[src/rtl/kbd_pkg.sv]
// Shared types and constants for the matrix-keypad scanner.
package kbd_pkg;

  // Scanner FSM states.
  typedef enum logic [1:0] {
    SCAN,
    DEBOUNCE_P,
    HELD
  } kbd_state_e;

  localparam int unsigned KEY_CODE_W = 4;

  // Column count of the default keypad; also the row stride of key_code.
  localparam int unsigned KBD_COLS = 2;

  // key_code = row * cols + col, truncated to the key_code width.
  function automatic logic [KEY_CODE_W-1:0] key_code_f(input int unsigned row,
                                                       input int unsigned col,
                                                       input int unsigned cols);
    return KEY_CODE_W'(row * cols + col);
  endfunction

endpackage

[src/rtl/scan_tick.sv]
// Free-running slot counter; strobes on the last cycle of every row slot.
module scan_tick #(
  parameter int unsigned SCAN_DIV = 16
) (
  input  logic clk_s,
  input  logic rst,
  output logic sample_o
);

  localparam int unsigned CntW = (SCAN_DIV > 1) ? $clog2(SCAN_DIV) : 1;
  localparam logic [CntW-1:0] LastCnt = CntW'(SCAN_DIV - 1);

  logic [CntW-1:0] cnt_q, cnt_d;

  // Strobe on the final count and wrap back to zero.
  always_comb begin
    sample_o = (cnt_q == LastCnt);
    cnt_d    = sample_o ? '0 : cnt_q + 1'b1;
  end

  // Counter register with synchronous reset.
  always_ff @(posedge clk_s) begin
    if (rst) begin
      cnt_q <= '0;
    end else begin
      cnt_q <= cnt_d;
    end
  end

endmodule

[src/rtl/keypad_scanner.sv]
// Matrix-keypad scanner: row drive, column sampling, press/release debounce.
module keypad_scanner import kbd_pkg::*; #(
  parameter int unsigned ROWS     = 5,
  parameter int unsigned COLS     = KBD_COLS,
  parameter int unsigned SCAN_DIV = 16,
  parameter int unsigned DEBOUNCE = 4
) (
  input  logic                  clk_s,
  input  logic                  rst,
  input  logic [COLS-1:0]       K_COL,
  output logic [ROWS-1:0]       K_ROW,
  output logic [KEY_CODE_W-1:0] key_code,
  output logic                  key_valid,
  output logic                  key_held,
  output logic                  key_release
);

  localparam int unsigned RowW = (ROWS > 1) ? $clog2(ROWS) : 1;
  localparam int unsigned ColW = (COLS > 1) ? $clog2(COLS) : 1;
  localparam int unsigned CntW = $clog2(DEBOUNCE + 1);
  localparam logic [CntW-1:0] DebCnt  = CntW'(DEBOUNCE);
  localparam logic [RowW-1:0] LastRow = RowW'(ROWS - 1);

  kbd_state_e            state_q, state_d;
  logic [RowW-1:0]       row_q, row_d;
  logic [ColW-1:0]       col_q, col_d;
  logic [CntW-1:0]       match_cnt_q, match_cnt_d;
  logic [CntW-1:0]       rel_cnt_q, rel_cnt_d;
  logic [KEY_CODE_W-1:0] key_code_q, key_code_d;
  logic                  key_valid_q, key_valid_d;
  logic                  key_held_q, key_held_d;
  logic                  key_release_q, key_release_d;

  logic            sample;
  logic            low_any;
  logic [ColW-1:0] low_col;
  logic [RowW-1:0] row_next;
  logic            cand_low;
  logic            accept;

  scan_tick #(
    .SCAN_DIV (SCAN_DIV)
  ) u_scan_tick (
    .clk_s    (clk_s),
    .rst      (rst),
    .sample_o (sample)
  );

  // Lowest-index closed column wins; higher ones are dropped.
  always_comb begin
    low_any = 1'b0;
    low_col = '0;
    for (int i = int'(COLS) - 1; i >= 0; i--) begin
      if (!K_COL[i]) begin
        low_any = 1'b1;
        low_col = ColW'(i);
      end
    end
    row_next = (row_q == LastRow) ? '0 : row_q + 1'b1;
    cand_low = !K_COL[col_q];
  end

  // Next-state: scanning, press debounce, release debounce; acts only at the sample point.
  always_comb begin
    state_d       = state_q;
    row_d         = row_q;
    col_d         = col_q;
    match_cnt_d   = match_cnt_q;
    rel_cnt_d     = rel_cnt_q;
    key_code_d    = key_code_q;
    key_valid_d   = 1'b0;
    key_held_d    = key_held_q;
    key_release_d = 1'b0;
    accept        = 1'b0;

    unique case (state_q)
      SCAN: begin
        if (sample) begin
          if (low_any) begin
            col_d       = low_col;
            match_cnt_d = CntW'(1);
            state_d     = DEBOUNCE_P;
            accept      = (match_cnt_d == DebCnt);
          end else begin
            row_d = row_next;
          end
        end
      end
      DEBOUNCE_P: begin
        if (sample) begin
          if (cand_low) begin
            match_cnt_d = match_cnt_q + 1'b1;
            accept      = (match_cnt_d == DebCnt);
          end else begin
            state_d = SCAN;
            row_d   = row_next;
          end
        end
      end
      HELD: begin
        if (sample) begin
          if (!cand_low) begin
            rel_cnt_d = rel_cnt_q + 1'b1;
            if (rel_cnt_d == DebCnt) begin
              key_release_d = 1'b1;
              key_held_d    = 1'b0;
              state_d       = SCAN;
              row_d         = row_next;
            end
          end else begin
            // A re-closure restarts the release count.
            rel_cnt_d = '0;
          end
        end
      end
      default: state_d = SCAN;
    endcase

    // Row is frozen while debouncing, so row_q is the candidate row.
    if (accept) begin
      key_code_d  = key_code_f(32'(row_q), 32'(col_d), COLS);
      key_valid_d = 1'b1;
      key_held_d  = 1'b1;
      rel_cnt_d   = '0;
      state_d     = HELD;
    end
  end

  // State and output registers with synchronous reset.
  always_ff @(posedge clk_s) begin
    if (rst) begin
      state_q       <= SCAN;
      row_q         <= '0;
      col_q         <= '0;
      match_cnt_q   <= '0;
      rel_cnt_q     <= '0;
      key_code_q    <= '0;
      key_valid_q   <= 1'b0;
      key_held_q    <= 1'b0;
      key_release_q <= 1'b0;
    end else begin
      state_q       <= state_d;
      row_q         <= row_d;
      col_q         <= col_d;
      match_cnt_q   <= match_cnt_d;
      rel_cnt_q     <= rel_cnt_d;
      key_code_q    <= key_code_d;
      key_valid_q   <= key_valid_d;
      key_held_q    <= key_held_d;
      key_release_q <= key_release_d;
    end
  end

  assign K_ROW       = ~(ROWS'(1) << row_q);
  assign key_code    = key_code_q;
  assign key_valid   = key_valid_q;
  assign key_held    = key_held_q;
  assign key_release = key_release_q;

endmodule

[config.mk]
export PLATFORM = asap7
export DESIGN_NAME = keypad_scanner
export DESIGN_NICKNAME = d
export VERILOG_FILES = /design/src/rtl/kbd_pkg.sv /design/src/rtl/scan_tick.sv /design/src/rtl/keypad_scanner.sv
export SDC_FILE = /design/constraint.sdc
export NUM_CORES = 1
export LEC_CHECK = 0
export BUFFER_PORTS_ARGS = -buffer_cell BUFx2_ASAP7_75t_R
export CELL_PAD_IN_SITES_DETAIL_PLACEMENT = 1
export CELL_PAD_IN_SITES_GLOBAL_PLACEMENT = 2
export CORE_ASPECT_RATIO = 1.4
export CORE_MARGIN = 0.75
export CORE_UTILIZATION = 40
export CORNER = TC
export DETAILED_ROUTE_END_ITERATION = 16
export PLACE_DENSITY = 0.93
export SYNTH_ARGS = -nofsm -noshare
export SYNTH_HDL_FRONTEND = slang
export SYNTH_SLANG_ARGS = --single-unit
export TNS_END_PERCENT = 50
[constraint.sdc]
# times in ps, capacitances in fF
create_clock -name clk_s -period 540 [get_ports clk_s]
set_input_delay 0 -clock clk_s [delete_from_list [all_inputs] [get_ports clk_s]]
set_output_delay 0 -clock clk_s [all_outputs]
set_load 10 [all_outputs]
== Yosys cells after proc, flatten, opt, wreduce, memory -nomap -nowiden ==
Cells that the tools add are included.

* Flip-flop bits (word level): 23
* Input bits: 4
* Output and inout bits: 12
* Word-level logic and storage cells: 102

* Add/sub/neg operators: 5
* Magnitude comparators: 1
* Eq/ne operators: 22
* Shift operators: 1
* Muxes and demuxes: 42
* Bitwise gates (word level): 4
* Reduce and logical (&&, ||, !) cells: 16

{| class="wikitable"
|+ Operators by type and width
! kind !! number
|-
| 3-bit two-way mux || 13
|-
| 3-bit inequality test, second input constant || 7
|-
| 1-bit two-way mux || 18
|-
| 2-bit inequality test, second input constant || 9
|-
| 2-bit two-way mux || 8
|-
| 7-bit AND reduction || 2
|-
| 2-bit nonzero test || 5
|-
| 3-bit by 1-bit adder with 3-bit output, second input constant || 3
|-
| 3-bit equality test, second input constant || 3
|-
| 3-bit one-hot mux with 3 select lines || 1
|-
| 8-bit AND reduction || 1
|-
| 2-bit one-hot mux with 3 select lines || 1
|-
| 3-bit one-hot mux with 2 select lines || 1
|-
| 5-bit inverter || 1
|-
| 5-bit AND reduction || 1
|-
| 1-bit by 3-bit << shifter with 5-bit output, first input constant || 1
|-
| 4-bit by 1-bit adder with 4-bit output || 1
|-
| 4-bit by 1-bit adder with 4-bit output, second input constant || 1
|-
| 4-bit equality test, second input constant || 1
|-
| 4-bit AND reduction || 1
|-
| 2-bit OR reduction || 2
|-
| 4-bit OR reduction || 1
|-
| 1-bit inverter || 3
|-
| 3-bit nonzero test || 1
|-
| other kinds (5) || 5
|}

== Depth between registers and ports, before layout ==
Gate-level depths: netlist of the first run.

* Word-level depth: 7
* Depth in mapped cells: 6
* Gate-level depth less buffers: 6

== Modules after synthesis ==
A second synthesis of the first run with hierarchy kept.

* Cells, all modules: 141
* Area, all modules: 17.409 µm²

{| class="wikitable"
|+ Modules (own cells, without submodules)
! module !! times used !! cells each !! area each (µm²) !! seq. area each (µm²)
|-
| keypad_scanner || 1 || 124 || 14.755 || 5.540
|-
| scan_tick || 1 || 17 || 2.654 || 1.166
|}

== Worst setup path before layout of the first run ==
No wires, ideal clock.

* Kind: flip-flop to flip-flop
* From: reg u_scan_tick.cnt_q[0]
* To: reg row_q[2]
* Setup time: 6.2 ps
* Arrival time: 266.7 ps
* Required time: 533.8 ps
* Path slack: 267.1 ps
* Stages on the path, launching flop included: 6
* Buffers on the path: 0
* Clock period less this slack: 272.9 ps
* Path through: DFFHQNx1 -> OR4x1 -> OR3x2 -> OR3x1 -> OA211x2 -> OA31x2

* Longest elaborated chain between the ends: 3

{| class="wikitable"
|+ RTL lines
! item !! RTL line !! text
|-
| start, declared || scan_tick.sv:13 || <nowiki>logic [CntW-1:0] cnt_q, cnt_d;</nowiki>
|-
| start signal, assigned || scan_tick.sv:26 || <nowiki>cnt_q <= cnt_d;</nowiki>
|-
| 4-bit equality test (*) || scan_tick.sv:17 || <nowiki>sample_o = (cnt_q == LastCnt);</nowiki>
|-
| 2-bit inequality test (no line) || n/a ||
|-
| 8-bit AND reduction (no line) (*) || n/a ||
|-
| end signal, assigned || keypad_scanner.sv:143 || <nowiki>row_q <= row_d;</nowiki>
|-
| end, declared || keypad_scanner.sv:25 || <nowiki>logic [RowW-1:0] row_q, row_d;</nowiki>
|}

Every way passes the cells marked *; elsewhere a longest branch is shown, timed or not.
A chain may end at the register's enable or synchronous reset.

== Final worst setup path of the first run ==
Ends and elaborated chain as after synthesis.

==> results.md, run 1 <==
* Status: finished with violations
* Failing checks: negative hold slack
* Crit path cell chain: OR4x1 > OR3x2 > OR3x1 > OA211x2 > OA31x2
* Diode count at 0
* CP endpoint kind: flip-flop
* Yosys cell types at 24
* Starting Density at 0.413
* Simple-gate share of the synthesized area at 0.281
* DR vias/cell at 5.67
* Largest family of logic cells by synthesized area: simple AND/OR/NAND/NOR gates
* Area Overhead vs Synth at 17.9%
* RSZ-0062 raised after global routing: false
* # resized after CTS at 0
* Num CTS Buffers at 3
* Htree depth at 1
* Count of endpoints failing setup in the final report at 0
* Final net count at 163
* Min Hold Slack at -0.160 ps
* Top-level I/O count at 16
* Setup CP Type: reg2reg
* Hold Crit Class: in2reg
* Leakage at 17.7 nW
* Dpl cells at 206
* Final period util at 0.595
* Multi-input gate area at 9.10 um^2
* VDD IR max at 2.07 mV
* Insertion delay to the later sink of the worst-skew pair at 50 ps
* Filler cell count in the final layout at 294
* Critical path's slowest cell: OR4x1
* Pre-antenna DRT Iters at 2
* WP data required at 593 ps
* Final setup TNS at 0 ps
* Compound-cell area share of the yosys netlist at 0.239
* Slew @ Worst Pin at 108 ps
* Worst EP arrival at 374 ps
* Slew Viols, Final at 0
* DPL Wire Length at 250 um
* Final Wtd Congestion at 0.460
* WP depth at 5
* Post-Syn Instances at 140
* Final cell count without fillers at 214
* #FFs+latches synth at 23
* DR WL/cell at 1.50 um
* Average size of a mapped cell at 0.123 um^2
* P per Cell Area at 4260 mW/mm^2
* DRC Markers at 0
* Top delay family on crit path: simple AND/OR/NAND/NOR gates
* Yosys Warn Count at 1
* GRT Resource Usage Total at 0.0651
* Register area share after synthesis at 0.390
* Synth Net Count at 144
* # Post-CTS Setup Buffers at 0
* GR Overflow Total at 0
* M2 Routed Length at 110 um
* Max clock buf depth at 2
* Final wirelength at 322 um
* Die ar. at 65.2 um^2
* Area share of fa/ha/maj cells after synthesis at 0
* WL M3 at 187 um
* Number of global-route vias before repair at 1276
* Highest Signal Layer: M5
* Via count at 1214
* Fraction of layout cells with a size suffix above 1 at 0.278
* Synth area leaders: DFFHQNx1, OR3x1, INVx1, AND3x1, AOI211x1
* Hold Crit Depth at 4
* First-pass GRT wire length at 557 um
* Synth top area share at 0.390
* CORE AREA at 41.6 um^2
* Post-Synthesis Cell Area at 17.2 um^2
* R2R depth at 5
* Buffers and inverters on the worst path at 0
* Fin. Hold Viols at 1
* Register Area at 6.71 um^2
* Rel. slew slack at 0.663
* Die X at 7.04 um
* Area leader, netlist: DFFHQNx1
* Layout Skew at 4.79 ps
* CTS tree: built
* CTS Sinks at 23
* Post-synthesis xor/xnor area fraction at 0.00933
* Chip Height at 9.26 um
* CP max stage delay at 83 ps
* Startpoint types: flip-flop
* Drt initial violations at 36
* Num rows at 28
* Final Critical Period at 321 ps
* Port Buffers at 15
* Core Util, Final at 0.487
* Root Driver: BUFx2
* Detail Route Antenna Nets at 0
* Wire length on M4 at 18 um
* Max_cap viols at 0
* Largest net degree at the start of global routing at 16
* CP max FO at 15
* Maximum clock frequency at 3110 MHz
* Clock Pin Slew Worst Setup and Hold Paths at 42 ps
## power breakdown
part | leakage (nW) | internal (mW) | switching, mW
sequential | 5.05 | 0.0506 | 0.000711
combinational | 12.1 | 0.00244 | 0.00307
clock | 0.512 | 0.0135 | 0.0160
total | 17.7 | 0.0665 | 0.0197
## sequential cells by signal, indices dropped and copies added (netlist names)
signal             cells
col_q                  1
key_code               4
key_held               1
key_release            1
key_valid              1
match_cnt_q            3
rel_cnt_q              3
row_q                  3
state_q                2
u_scan_tick.cnt_q      4
## cells by family after synthesis
family | Yosys count
DFF | 23
and+or+nand+nor | 54
buffers and inverters | 28
AOI/OAI and AO/OA | 34
xor gates and xnor gates | 1
## routing by layer
metal / up-vias / track usage
M6: 0 / 0
M3: 41 / 0.156
M2: 651 / 0.120
M1: 515 / -
M7: - / 0
M4: 7 / 0.0167
M5: 0 / 0.0172
## path summary, 6_finish.rpt
kind,startpoint,endpoint,slack [ps]
worst max-delay path,u_scan_tick.cnt_q[0]$_SDFF_PP0_,row_q[2]$_SDFFE_PP0P_,219
worst max register to register,u_scan_tick.cnt_q[0]$_SDFF_PP0_,row_q[2]$_SDFFE_PP0P_,219
worst min register to register,key_code[0]$_SDFFE_PP0P_,key_code[0]$_SDFFE_PP0P_,52
worst min-delay path,K_COL[1],key_code[0]$_SDFFE_PP0P_,-0.2
## per-stage QoR
stage | total power [mW] | hold WS (ps) | setup WS, ps | area (um^2)
after detailed placement | 0.0587 | 28.4 | 220 | 19.6
after global placement | 0.0586 | 28.0 | 224 | 19.6
final | 0.0863 | -0.160 | 219 | 20.3
after floorplan | 0.0577 | 22.8 | 267 | 17.2
after CTS | 0.0865 | 1.03 | 218 | 20.3
after global routing | 0.0883 | 2.36 | 211 | 20.3
## tightest hold or removal path: cells and delay by family
family	cells	cell delay [ps]
AO/OA/AOI/OAI	2	36
buffers and inverters	1	19
AND/OR/NAND/NOR	1	15
## layout make-up
cell class	count	area share
Inverter	23	0.0504
Timing Repair Buffer	19	0.0683
Tap cell	56	0.0806
Multi-Input combinational cell	89	0.449
Clock buffer	4	0.0209
Sequential cell	23	0.331
## cells in the final DEF (no fill, tap or decap), types with 2 or more instances in the layout
cell type | Yosys | layout
OR3x1 | 15 | 15
DFFHQNx1 | 23 | 23
AND2x2 | 6 | 6
BUFx2 | 5 | 22
AOI211x1 | 4 | 4
NOR2x1 | 6 | 6
AO32x1 | 3 | 3
OR4x1 | 4 | 4
AO21x1 | 7 | 7
AO22x1 | 3 | 3
OR2x2 | 4 | 4
OAI21x1 | 4 | 4
OA21x2 | 4 | 4
OA211x2 | 3 | 3
INVx1 | 22 | 22
NAND2x1 | 8 | 8
AND4x1 | 2 | 2
AND3x1 | 8 | 8
AOI21x1 | 4 | 4
## synth_stat cells
cell,number
OA21x2,4
AND2x2,6
INVx1,22
INVx2,1
OR2x2,4
AND4x1,2
OR4x1,4
DFFHQNx1,23
AO22x1,3
OAI21x1,4
OAI22x1,1
OR3x1,15
OR3x2,1
AND3x1,8
AO21x1,7
NOR2x1,6
AOI211x1,4
BUFx2,5
XOR2x2,1
NAND2x1,8
AOI21x1,4
OA31x2,1
AO32x1,3
OA211x2,3
## what timing repair did
item	4_1_cts	5_1_grt
endpoints found under the setup margin	0	0
hold buffers	4	0
hold endpoints to repair	6	0
No activity file was read; power rests on OpenSTA's default activity.
==> run 2: changes to the inputs <==
- CORE_UTILIZATION: 40 -> 37
- PLACE_DENSITY: 0.93 -> 0.88
- clock period: 540 -> 315 ps (I/O delays scaled with it)
==> run 2 against run 1 <==
The flow now finishes without violations. Clock skew increased by 2.1 ps. Sequential power increased by 71%. Critical path depth unchanged. Combinational power increased by 88%. Sequential share of layout area decreased by 1.2 points. Die area increased by 6.6%. Wire length increased by 2.8%. Critical path type unchanged. Largest cell class unchanged.
==> results.md, run 2 (synthesis gave the netlist of run 1 again) <==
* Status: completed
* GR Overflow Total at 0 (unchanged)
* DR vias/cell at 5.83 (+2.8%)
* Slew Viols, Final at 0 (unchanged)
* WHS Endpoint: state_q[0]$_SDFFE_PP0P_
* Filler cell count in the final layout at 322 (+9.5%)
* Starting Density at 0.384 (-0.0293)
* Diode count at 0 (unchanged)
* Port Buffers at 15 (unchanged)
* Final Critical Period at 284 ps (-37.1 ps)
* Critical path's slowest cell: DFFHQNx1
* Maximum clock frequency at 3520 MHz (+13%)
* CTS Sinks at 23 (unchanged)
* VDD IR max at 4.89 mV (+140%)
* Chip Height at 9.56 um (+3.3%)
* Final setup TNS at 0 ps (unchanged)
* GRT Resource Usage Total at 0.0656 (+0.000522)
* Via count at 1295 (+6.7%)
* R2R depth at 5 (unchanged)
* CORE AREA at 44.8 um^2 (+7.6%)
* Final Wtd Congestion at 0.471 (+2.5%)
* Post-Layout Inst Area at 21.1 um^2 (+3.9%)
* Reg2reg start: u_scan_tick.cnt_q[1]$_SDFF_PP0_
* RSZ-0062 raised after global routing: false
* DR WL/cell at 1.49 um (-0.91%)
* Count of endpoints failing setup in the final report at 0 (unchanged)
* CP max stage delay at 72 ps (-11 ps)
* Final net count at 169 (+3.7%)
* Final period util at 0.902 (+0.307)
* Final wirelength at 331 um (+2.8%)
* DRC Markers at 0 (unchanged)
* Htree depth at 1 (unchanged)
* Min Hold Slack at 8.81 ps (+8.97 ps)
* CTS tree: built
* Slew @ Worst Pin at 99.1 ps (-8.76 ps)
* Die ar. at 69.4 um^2 (+6.6%)
* Drt initial violations at 26 (-28%)
* Startpoint types: flip-flop
* First-pass GRT wire length at 567 um (+1.8%)
* Leakage at 19.0 nW (+7.7%)
* Fin. Hold Viols at 0 (-1)
* Area Overhead vs Synth at 22.5%
* Cell area after placement at 20.0 um^2 (+2.1%)
* CP endpoint kind: flip-flop
* P per Cell Area at 7980 mW/mm^2 (+87%)
* Root Driver: BUFx2
* Hold Crit Class: in2reg
* Worst EP arrival at 337 ps (-37 ps)
* Reg-to-reg critical path endpoint: row_q[2]$_SDFFE_PP0P_
* Top-level I/O count at 16 (unchanged)
* Crit path cell chain: OR4x1 > OR3x2 > OR3x1 > OA211x2 > OA31x2
* Most common cell after layout, fill and taps aside: BUFx2
* Hold path startpoint: K_COL[0]
* Fraction of layout cells with a size suffix above 1 at 0.305 (+0.0264)
* DPL Wire Length at 260 um (+3.8%)
* Max_cap viols at 0 (unchanged)
* Rel. slew slack at 0.690 (+0.0274)
* Max clock buf depth at 2 (unchanged)
* Die X at 7.26 um (+3.1%)
* Num rows at 29 (+3.6%)
* Num CTS Buffers at 3 (unchanged)
* CP max FO at 7 (-8)
* Pre-antenna DRT Iters at 2 (unchanged)
* Commonest non-fill, non-tap cells in the layout: BUFx2, DFFHQNx1, INVx1, OR3x1
* Detail Route Antenna Nets at 0 (unchanged)
* Largest net degree at the start of global routing at 15 (-1)
* WP data required at 368 ps (-225 ps)
* Insertion delay to the later sink of the worst-skew pair at 52 ps (+2 ps)
* Hold Crit Depth at 5 (+1)
* Internal reg-to-reg setup slack at 31 ps (-188 ps)
* Number of global-route vias before repair at 1291 (+1.2%)
* Setup CP Type: reg2reg
* Clock Pin Slew Worst Setup and Hold Paths at 45 ps (+3 ps)
* # Post-CTS Setup Buffers at 0 (unchanged)
* Layout Skew at 6.90 ps (+2.11 ps)
run 2: worst max path at each step:
stage,startpoint,endpoint
CTS,u_scan_tick.cnt_q[1]$_SDFF_PP0_,row_q[2]$_SDFFE_PP0P_
finish,u_scan_tick.cnt_q[1]$_SDFF_PP0_,row_q[2]$_SDFFE_PP0P_
global route,u_scan_tick.cnt_q[1]$_SDFF_PP0_,row_q[2]$_SDFFE_PP0P_
detailed placement,u_scan_tick.cnt_q[1]$_SDFF_PP0_,row_q[2]$_SDFFE_PP0P_
global placement,u_scan_tick.cnt_q[1]$_SDFF_PP0_,row_q[2]$_SDFFE_PP0P_
floorplan,u_scan_tick.cnt_q[0]$_SDFF_PP0_,row_q[2]$_SDFFE_PP0P_
run 2: timing repair:
action                                 CTS  global route
hold buffers                             6             0
gates resized for setup                  0             0
endpoints found under the hold margin    7             0
run 2: layout make-up:
| type | count | area [um^2] | area share |
|---|---|---|---|
| tap | 58 | 1.69 | 0.0803 |
| sequential | 23 | 6.71 | 0.319 |
| inverter | 23 | 1.02 | 0.0485 |
| timing repair buffer | 25 | 1.88 | 0.0893 |
| multi-input combinational | 89 | 9.10 | 0.432 |
| clock buffer | 4 | 0.656 | 0.0312 |
run 2: per-stage QoR:
step                      power (mW)   util  instances  worst slack, ps
after floorplan               0.0990      -        140             42.1
after global routing           0.173  0.470        222             23.1
final                          0.168  0.470        222             30.9
after CTS                      0.169  0.470        222             29.4
after global placement         0.101  0.445        212             37.3
after detailed placement       0.101  0.445        212             30.0
run 2: per-layer routing:
metal / GRT usage / wire length (um) / vias to the layer above
M1: - / - / 527
M5: 0.0210 / 6 / 0
M7: 0 / 0 / -
M2: 0.130 / 121 / 717
M3: 0.146 / 185 / 43
M6: 0 / 0 / 0
M4: 0.0175 / 18 / 8
run 2: power by group:
group / internal (mW) / leakage, nW / total, mW / switching (mW)
Clock: 0.0413 / 0.921 / 0.0699 / 0.0286
Sequential: 0.0867 / 5.05 / 0.0877 / 0.000944
Combinational: 0.00465 / 13.1 / 0.0104 / 0.00577
Total: 0.133 / 19.0 / 0.168 / 0.0353
run 2: critical path, delay by kind of cell (launching register included):
kind | cells | cell delay (ps)
AOI/OAI and AO/OA | 2 | 66
DFF | 1 | 72
and+or+nand+nor | 3 | 149
==> run 3: changes to the inputs <==
- BUFFER_PORTS_ARGS: -buffer_cell BUFx2_ASAP7_75t_R -> -buffer_cell BUFx4_ASAP7_75t_R
- CAP_MARGIN: unset -> 10
- PLACE_DENSITY: 0.88 -> 0.89
==> run 3 against run 2 <==
The run now ends with negative hold slack unresolved. Critical path type unchanged. Worst setup slack got worse by 0.98 ps. Global-route usage down 0.42 points. Design area down 0.69%. Critical endpoint unchanged.
==> results.md, run 3 (synthesis gave the netlist of run 1 again) <==
* Status: finished with violations
* Failing checks: negative hold slack
* Final Wtd Congestion at 0.460 (-2.5%)
* First-pass GRT wire length at 536 um (-5.5%)
* WP data required at 367 ps (about the same)
* Core Util, Final at 0.466 (-0.00325)
* Number of global-route vias before repair at 1260 (-2.4%)
* Slew Viols, Final at 0 (unchanged)
* Htree depth at 1 (unchanged)
* CP max stage delay at 73 ps (about the same)
* P per Cell Area at 6570 mW/mm^2 (-18%)
* CTS Hold Buffers Added at 3 (-3)
* Internal reg-to-reg setup slack at 30 ps (about the same)
* Die X at 7.26 um (unchanged)
* GRT Resource Usage Total at 0.0614 (-0.00421)
* DR WL/cell at 1.48 um (-0.47%)
* Leakage at 19.5 nW (+2.3%)
* Max clock buf depth at 2 (unchanged)
* R2R depth at 5 (unchanged)
* Reg2reg start: u_scan_tick.cnt_q[1]$_SDFF_PP0_
* Startpoint types: flip-flop
* Fraction of layout cells with a size suffix above 1 at 0.292 (-0.0130)
* Final Critical Period at 285 ps (+0.979 ps)
* Max_cap viols at 0 (unchanged)
* Hold path startpoint: rst
* Hold Crit Depth at 4 (-1)
* Final setup TNS at 0 ps (unchanged)
* Critical Path Start: u_scan_tick.cnt_q[1]$_SDFF_PP0_
* Commonest non-fill, non-tap cells in the layout: DFFHQNx1, INVx1, OR3x1, BUFx4
* CTS Sinks at 23 (unchanged)
* Num CTS Buffers at 3 (unchanged)
* Crit path cell chain: OR4x1 > OR3x2 > OR3x1 > OA211x2 > OA31x2
* Drt initial violations at 40 (+54%)
* CTS tree: built
* Num rows at 29 (unchanged)
* Count of endpoints failing setup in the final report at 0 (unchanged)
* CORE AREA at 44.8 um^2 (unchanged)
* DPL Wire Length at 259 um (-0.35%)
* Slew @ Worst Pin at 101 ps (+1.73 ps)
* Setup CP Type: reg2reg
* Detail Route Antenna Nets at 0 (unchanged)
* Port Buffers at 15 (unchanged)
* Rel. slew slack at 0.685 (-0.00540)
* Worst EP arrival at 337 ps (about the same)
* Top-level I/O count at 16 (unchanged)
* Largest net degree at the start of global routing at 15 (unchanged)
* Layout Skew at 4.21 ps (-2.69 ps)
* Fin. Hold Viols at 1 (+1)
* Root Driver: BUFx2
* Pre-CTS setup slack at 32.3 ps (+2.29 ps)
* Critical path's slowest cell: DFFHQNx1
* Hold Crit Class: in2reg
* Area Overhead vs Synth at 21.6%
* Final worst setup slack at 29.9 ps (-0.980 ps)
* GR Overflow Total at 0 (unchanged)
* Maximum clock frequency at 3510 MHz (-0.34%)
* CP max FO at 7 (unchanged)
* Reg-to-reg critical path endpoint: row_q[2]$_SDFFE_PP0P_
* Min Hold Slack at -0.114 ps (-8.92 ps)
* Most common cell after layout, fill and taps aside: DFFHQNx1
* Final wirelength at 325 um (-1.8%)
* RSZ-0062 raised after global routing: false
* Die ar. at 69.4 um^2 (unchanged)
* Clock Pin Slew Worst Setup and Hold Paths at 39 ps (-6 ps)
* DR vias/cell at 5.64 (-3.3%)
* Via count at 1235 (-4.6%)
* DRC Markers at 0 (unchanged)
* VDD IR max at 3.63 mV (-26%)
* Starting Density at 0.384 (unchanged)
* Pre-antenna DRT Iters at 2 (unchanged)
* Chip Height at 9.56 um (unchanged)
* Final net count at 166 (-1.8%)
* Final period util at 0.905 (+0.00311)
* WHS Endpoint: row_q[1]$_SDFFE_PP0P_
* Diode count at 0 (unchanged)
* # Post-CTS Setup Buffers at 0 (unchanged)
* Insertion delay to the later sink of the worst-skew pair at 48 ps (-3 ps)
* CP endpoint kind: flip-flop
* # resized after CTS at 0 (unchanged)
-- run 3: cell count changes in the layout (fill, tap and decap cells not counted), sizes merged --
| cell | before | now |
|---|---|---|
| BUF | 29 | 26 |
-- run 3: worst max-delay path, delay by kind of cell (launching register included) --
kind            cells  cell delay, ps
simple gates        3             149
flops               1              73
compound gates      2              66
-- run 3: where the power goes --
group | internal (mW) | switching, mW
sequential | 0.0867 | 0.00100
combinational | 0.00471 | 0.00564
clock | 0.0130 | 0.0263
total | 0.104 | 0.0329
-- run 3: cell type report --
cell class	instances	area, um^2
clock buffer	4	0.292
fill	318	23.9
inverter	23	1.02
multi-input combinational	89	9.10
sequential	23	6.71
tap	58	1.69
timing repair buffer	22	2.10
-- run 3: layer usage --
| metal | wire (um) | track usage | part of all wire | vias to the layer above |
|---|---|---|---|---|
| M4 | 12 | 0.0144 | 0.037 | 7 |
| M6 | 0 | 0 | 0 | 0 |
| M5 | 3 | 0.0134 | 0.0092 | 0 |
| M7 | 0 | 0 | 0 | - |
| M2 | 119 | 0.115 | 0.37 | 670 |
| M3 | 188 | 0.149 | 0.58 | 37 |
| M1 | - | - | - | 521 |
-- run 3: metrics by stage --
| step | hold WS, ps | instance area (um^2) | std cells | power [mW] |
|---|---|---|---|---|
| global placement | 29.3 | 20.4 | 212 | 0.101 |
| floorplan | 22.8 | 17.2 | 140 | 0.0990 |
| CTS | 0.448 | 20.9 | 219 | 0.138 |
| finish | -0.114 | 20.9 | 219 | 0.137 |
| detailed placement | 29.9 | 20.4 | 212 | 0.101 |
| global route | 1.10 | 20.9 | 219 | 0.140 |
-- run 3: worst max-delay path by stage --
stage / end / cells past startpoint
CTS: row_q[2]$_SDFFE_PP0P_ / 5
detailed placement: row_q[2]$_SDFFE_PP0P_ / 5
global route: row_q[2]$_SDFFE_PP0P_ / 5
global placement: row_q[2]$_SDFFE_PP0P_ / 5
finish: row_q[2]$_SDFFE_PP0P_ / 5
floorplan: row_q[2]$_SDFFE_PP0P_ / 5
